<file path="config.mk">
export PLATFORM = ihp-sg13g2
export DESIGN_NAME = uart_tx
export DESIGN_NICKNAME = d
export VERILOG_FILES = /design/src/rtl/uart_pkg.sv /design/src/rtl/uart_tx.sv
export SDC_FILE = /design/constraint.sdc
export NUM_CORES = 1
export LEC_CHECK = 0
export ABC_AREA = 1
export BUFFER_PORTS_ARGS = -buffer_cell sg13g2_buf_2
export CAP_MARGIN = 20
export CELL_PAD_IN_SITES_DETAIL_PLACEMENT = 1
export CELL_PAD_IN_SITES_GLOBAL_PLACEMENT = 1
export CORE_MARGIN = 20
export CORE_UTILIZATION = 45
export CTS_CLUSTER_SIZE = 4
export DETAILED_ROUTE_END_ITERATION = 7
export PLACE_DENSITY_LB_ADDON = 0.08
export SLEW_MARGIN = 20
export SYNTH_ARGS = -nofsm -noshare
export SYNTH_HDL_FRONTEND = slang
export SYNTH_SLANG_ARGS = --single-unit
</file>
<file path="constraint.sdc">
create_clock -name clk -period 2.6 [get_ports clk]
set_input_delay 0.78 -clock clk [delete_from_list [all_inputs] [get_ports clk]]
set_output_delay 0.78 -clock clk [all_outputs]
set_load 0.02 [all_outputs]
</file>
<file path="src/rtl/uart_pkg.sv">
// Shared UART definitions: FSM state encoding, legal parameter ranges and
// parity-mode constants (also used by the receive side).
package uart_pkg;

  typedef enum logic [2:0] {
    IDLE   = 3'd0,
    SYNC   = 3'd1,
    START  = 3'd2,
    DATA   = 3'd3,
    PARITY = 3'd4,
    STOP   = 3'd5
  } uart_state_e;

  localparam int DATA_BITS_MIN = 5;
  localparam int DATA_BITS_MAX = 8;
  localparam int STOP_BITS_MIN = 1;
  localparam int STOP_BITS_MAX = 2;

  localparam int PAR_EVEN = 0;
  localparam int PAR_ODD  = 1;

endpackage

</file>
<file path="src/rtl/uart_tx.sv">
// UART transmit stage: serialises one accepted byte per frame onto tx,
// advancing one bit per BCLK tick from the baud generator.
module uart_tx
  import uart_pkg::*;
#(
  parameter int DATA_BITS  = 8,
  parameter int PARITY_EN  = 0,
  parameter int PARITY_ODD = 0,
  parameter int STOP_BITS  = 1
) (
  input  logic                 clk,
  input  logic                 rst,
  input  logic                 BCLK,
  input  logic [DATA_BITS-1:0] tx_data,
  input  logic                 tx_valid,
  output logic                 tx_ready,
  output logic                 tx,
  output logic                 busy,
  output logic                 tx_done
);

  // Out-of-range widths are clamped into the legal window so the counters
  // below always terminate.
  localparam int DB_EFF = (DATA_BITS < DATA_BITS_MIN) ? DATA_BITS_MIN :
                          (DATA_BITS > DATA_BITS_MAX) ? DATA_BITS_MAX : DATA_BITS;
  localparam logic [2:0] IDX_LAST  = 3'(DB_EFF - 1);
  localparam logic       STOP_LAST = (STOP_BITS <= STOP_BITS_MIN) ? 1'b0 : 1'b1;
  localparam logic       PAR_INV   = (PARITY_ODD == PAR_ODD);
  localparam logic       HAS_PAR   = (PARITY_EN != 0);

  uart_state_e          state_q, state_d;
  logic [DATA_BITS-1:0] sr_q, sr_d;
  logic [2:0]           idx_q, idx_d;
  logic                 stop_q, stop_d;
  logic                 par_q, par_d;
  logic                 tx_d, ready_d, busy_d;
  logic                 done;

  // Next-state, datapath updates and next registered output values.
  always_comb begin
    state_d = state_q;
    sr_d    = sr_q;
    idx_d   = idx_q;
    stop_d  = stop_q;
    par_d   = par_q;
    done    = 1'b0;
    unique case (state_q)
      IDLE: begin
        // Ticks are never consumed here; a tick coincident with acceptance
        // is dropped so the start bit is a full period wide.
        if (tx_valid && tx_ready) begin
          sr_d    = tx_data;
          par_d   = (^tx_data) ^ PAR_INV;
          idx_d   = 3'd0;
          stop_d  = 1'b0;
          state_d = SYNC;
        end
      end
      SYNC: begin
        if (BCLK) state_d = START;
      end
      START: begin
        if (BCLK) begin
          idx_d   = 3'd0;
          state_d = DATA;
        end
      end
      DATA: begin
        if (BCLK) begin
          if (idx_q == IDX_LAST) begin
            stop_d  = 1'b0;
            state_d = HAS_PAR ? PARITY : STOP;
          end else begin
            sr_d  = sr_q >> 1;
            idx_d = idx_q + 3'd1;
          end
        end
      end
      PARITY: begin
        if (BCLK) begin
          stop_d  = 1'b0;
          state_d = STOP;
        end
      end
      STOP: begin
        if (BCLK) begin
          if (stop_q == STOP_LAST) begin
            done    = 1'b1;
            state_d = IDLE;
          end else begin
            stop_d = stop_q + 1'b1;
          end
        end
      end
      default: state_d = IDLE;
    endcase

    // Line level for the period that the next state represents.
    unique case (state_d)
      START:   tx_d = 1'b0;
      DATA:    tx_d = sr_d[0];
      PARITY:  tx_d = par_d;
      default: tx_d = 1'b1;
    endcase
    ready_d = (state_d == IDLE);
    busy_d  = (state_d != IDLE);
  end

  // State, shift register, counters and registered outputs.
  always_ff @(posedge clk) begin
    if (rst) begin
      state_q  <= IDLE;
      sr_q     <= '0;
      idx_q    <= 3'd0;
      stop_q   <= 1'b0;
      par_q    <= 1'b0;
      tx       <= 1'b1;
      tx_ready <= 1'b0;
      busy     <= 1'b0;
    end else begin
      state_q  <= state_d;
      sr_q     <= sr_d;
      idx_q    <= idx_d;
      stop_q   <= stop_d;
      par_q    <= par_d;
      tx       <= tx_d;
      tx_ready <= ready_d;
      busy     <= busy_d;
    end
  end

  // Pulses in the cycle of the final stop tick; suppressed while in reset.
  assign tx_done = done & ~rst;

endmodule

</file>
==> results_dict.tcl <==
set metrics [dict create \
    status "completed" \
    startpoint "BCLK" \
    tap_cells 0 \
    die_area_mm2 0.01076 \
    cts_root_buffer "buf_2" \
    p_leak_uw 0.09179 \
    syn_area_per_cell_um2 14.85 \
    irDropWorstVdd_mv 2.415 \
    fin_setup_tns_ns 0 \
    critPathMostFrequentCell "buf_2" \
    clk_latency_ns 0.19 \
    area_delta_synth_final_pct 17.68 \
    slew_headroom 0.8751 \
    crit_path_end_kind "output pin" \
    cts_resized 0 \
    post-synth-top-area-fraction 0.4827 \
    ios 16 \
    drtIter0Drc 27 \
    synth-seq-cells 18 \
    gp_congestion 0.4982 \
    powerDensity_mw_per_mm2 266.8 \
    n_antenna_cell 0 \
    htreeDepth 2 \
    post-route-min-period_ns 2.065 \
    start_kind "input port" \
    required_ns 1.82 \
    maxCapViolations 0 \
    final_cells 163 \
    layout-drive-gt1-share 0.1840 \
    worstMarginPinSlew_ns 0.3133 \
    path_delay_family "simple AND/OR/NAND/NOR gates" \
    antenna_found_initial 0 \
    die_h_um 103.7 \
    skew_ns 0.004250 \
    die_w_um 103.7 \
    placed_cells 156 \
    viasPerCell 5.307 \
    max_freq_ghz 0.4844 \
    num_rows 16 \
    wl_per_cell_um 20.93 \
    wirelength_um 3411 \
    synth_area_mm2 0.001827 \
    hold_class "reg2reg" \
    cts_tree "done" \
    finalNetCount 175 \
    wl_metal3_um 1368 \
    final.period_utilization 0.7941 \
    track_usage 0.04824 \
    cts-hold-fix-buffers 0 \
    vias 865 \
    crit_path_max_incr_delay_ns 0.14 \
    hpwl_um 2735 \
    postRouteAntennaNets 0 \
    setup_viol 0 \
    dr_wl_metal4_um 44 \
    drv_slew 0 \
    cp_max_fo 6 \
    seq_area_frac_synth 0.4827 \
    critical_path.cell_chain "buf_2 > nand2_1 > nor4_1 > buf_2" \
    rsz0062_at_grt "false" \
    start_util 0.4768 \
    synth_area_leaders "dfrbpq_1 48%, nand2_1 11%, a21oi_1 5.0%, nand3_1 4.5%, a22oi_1 4.2%" \
    nFillCells 296 \
    syn_inst 123 \
    grt_first_pass_wirelength_um 5558 \
    clk_path_buf_depth 2 \
    gr-total-overflow 0 \
    cp_slowest_cell "nor4_1" \
    synthDistinctLibCells 25 \
    synth_ff_type "dfrbpq_1" \
    r2r_slack_ns 1.39 \
    finalHoldViolations 0 \
    postCtsSetupBuffers 0 \
    drv_fanout 0 \
    synth_top_area_cell "dfrbpq_1" \
    metal2_length_um 1999 \
    drt_pass1_iterations 4 \
    clk_pin_slew_worst_paths_ns 0.05 \
    cts_buffers 5 \
    hold_path.startpoint "sr_q[3]$_SDFFE_PP0P_" \
    r2r_start "state_q[1]$_SDFF_PP0_" \
    yosysWarnings 1 \
    cts.sinks 18 \
    drc 0 \
    critPathBufInv 2 \
    io_buffers 15 \
    cp_data_arrival_time_ns 1.28 \
    core_mm2 0.003832 \
    criticalPathCategory "in2out" \
    grt_max_degree 9 \
    grt_pass1_vias 947 \
]
layer usage:
metal / up-vias / part of all wire / global-route usage
Metal5: - / 0 / 0
Metal4: 0 / 0.013 / 0
Metal3: 5 / 0.40 / 0.06486
Metal2: 382 / 0.59 / 0.1383
Metal1: 478 / - / -
cells by family after synthesis:
family | synth area share
AOI/OAI and AO/OA | 0.1131
other | 0.003973
and+or+nand+nor | 0.2870
buffers and inverters | 0.04171
DFF | 0.4827
xor gates and xnor gates | 0.07151
tightest hold or removal path: stages, from the launching register on:
cell and delay (ns):
dfrbpq_1 0.19, nand2_1 0.04, a21oi_1 0.06
path summary, 6_finish.rpt:
path	to	cells after the start
setup / recovery	tx_done	4
hold / removal	sr_q[3]$_SDFFE_PP0P_	2
setup reg to reg	tx$_SDFF_PP1_	10
hold reg to reg	sr_q[3]$_SDFFE_PP0P_	2
report_power, final:
part / switching [µW] / total, µW / internal (µW)
clock network: 58.4 / 99.0 / 40.4
registers: 5.97 / 399 / 393
logic: 45.7 / 75.5 / 29.8
total: 110 / 574 / 464
flip-flops by register name, summed over array words and instances, names as in the netlist:
name and count:
tx_ready 1, state_q 3, busy 1, sr_q 8
tx 1, idx_q 3, par_q 1
area by class of cell:
type / count / area (µm²) / area share
sequential: 18 / 881.8 / 0.4101
inverter: 11 / 68.95 / 0.03207
tie: 18 / 130.6 / 0.06076
timing repair buffer: 17 / 150.6 / 0.07004
multi-input combinational: 92 / 861.8 / 0.4008
clock inverter: 2 / 10.89 / 0.005063
clock buffer: 5 / 45.36 / 0.02110
per-stage QoR:
stage	instance area, µm²	hold slack (ns)	util	power, µW	worst slack (ns)
floorplan	1950	0.2836	-	454.5	0.6354
global placement	2094	0.2951	0.5464	478.2	0.5793
detailed placement	2094	0.3063	0.5464	480.6	0.5433
CTS	2150	0.3267	0.5611	579.1	0.5413
global route	2150	0.3449	0.5611	600.4	0.4942
finish	2150	0.3200	0.5611	573.7	0.5355
cells in the final DEF (no fill, tap or decap):
master	synthesis	routed
nand2_1	28	28
buf_2	0	20
dfrbpq_1	18	18
tiehi	1	18
inv_1	8	10
a21oi_1	10	10
nand3_1	9	9
nor2_1	8	8
a22oi_1	7	7
xnor2_1	5	5
nor2_2	5	5
xor2_1	4	4
o21ai_1	3	3
nor2b_1	3	3
inv_2	2	2
and2_1	2	2
buf_1	1	2
nor4_1	1	1
nor2b_2	1	1
inv_4	1	1
nand2b_1	1	1
and3_1	1	1
a21o_1	1	1
nor3_2	1	1
nor3_1	1	1
nand4_1	1	1
cell usage after synthesis (2+ instances only):
master,count
xnor2_1,5
nor2b_1,3
and2_1,2
a22oi_1,7
nand2_1,28
inv_2,2
nor2_2,5
xor2_1,4
dfrbpq_1,18
nand3_1,9
o21ai_1,3
a21oi_1,10
inv_1,8
nor2_1,8
Power figures use the tool's default switching activity.
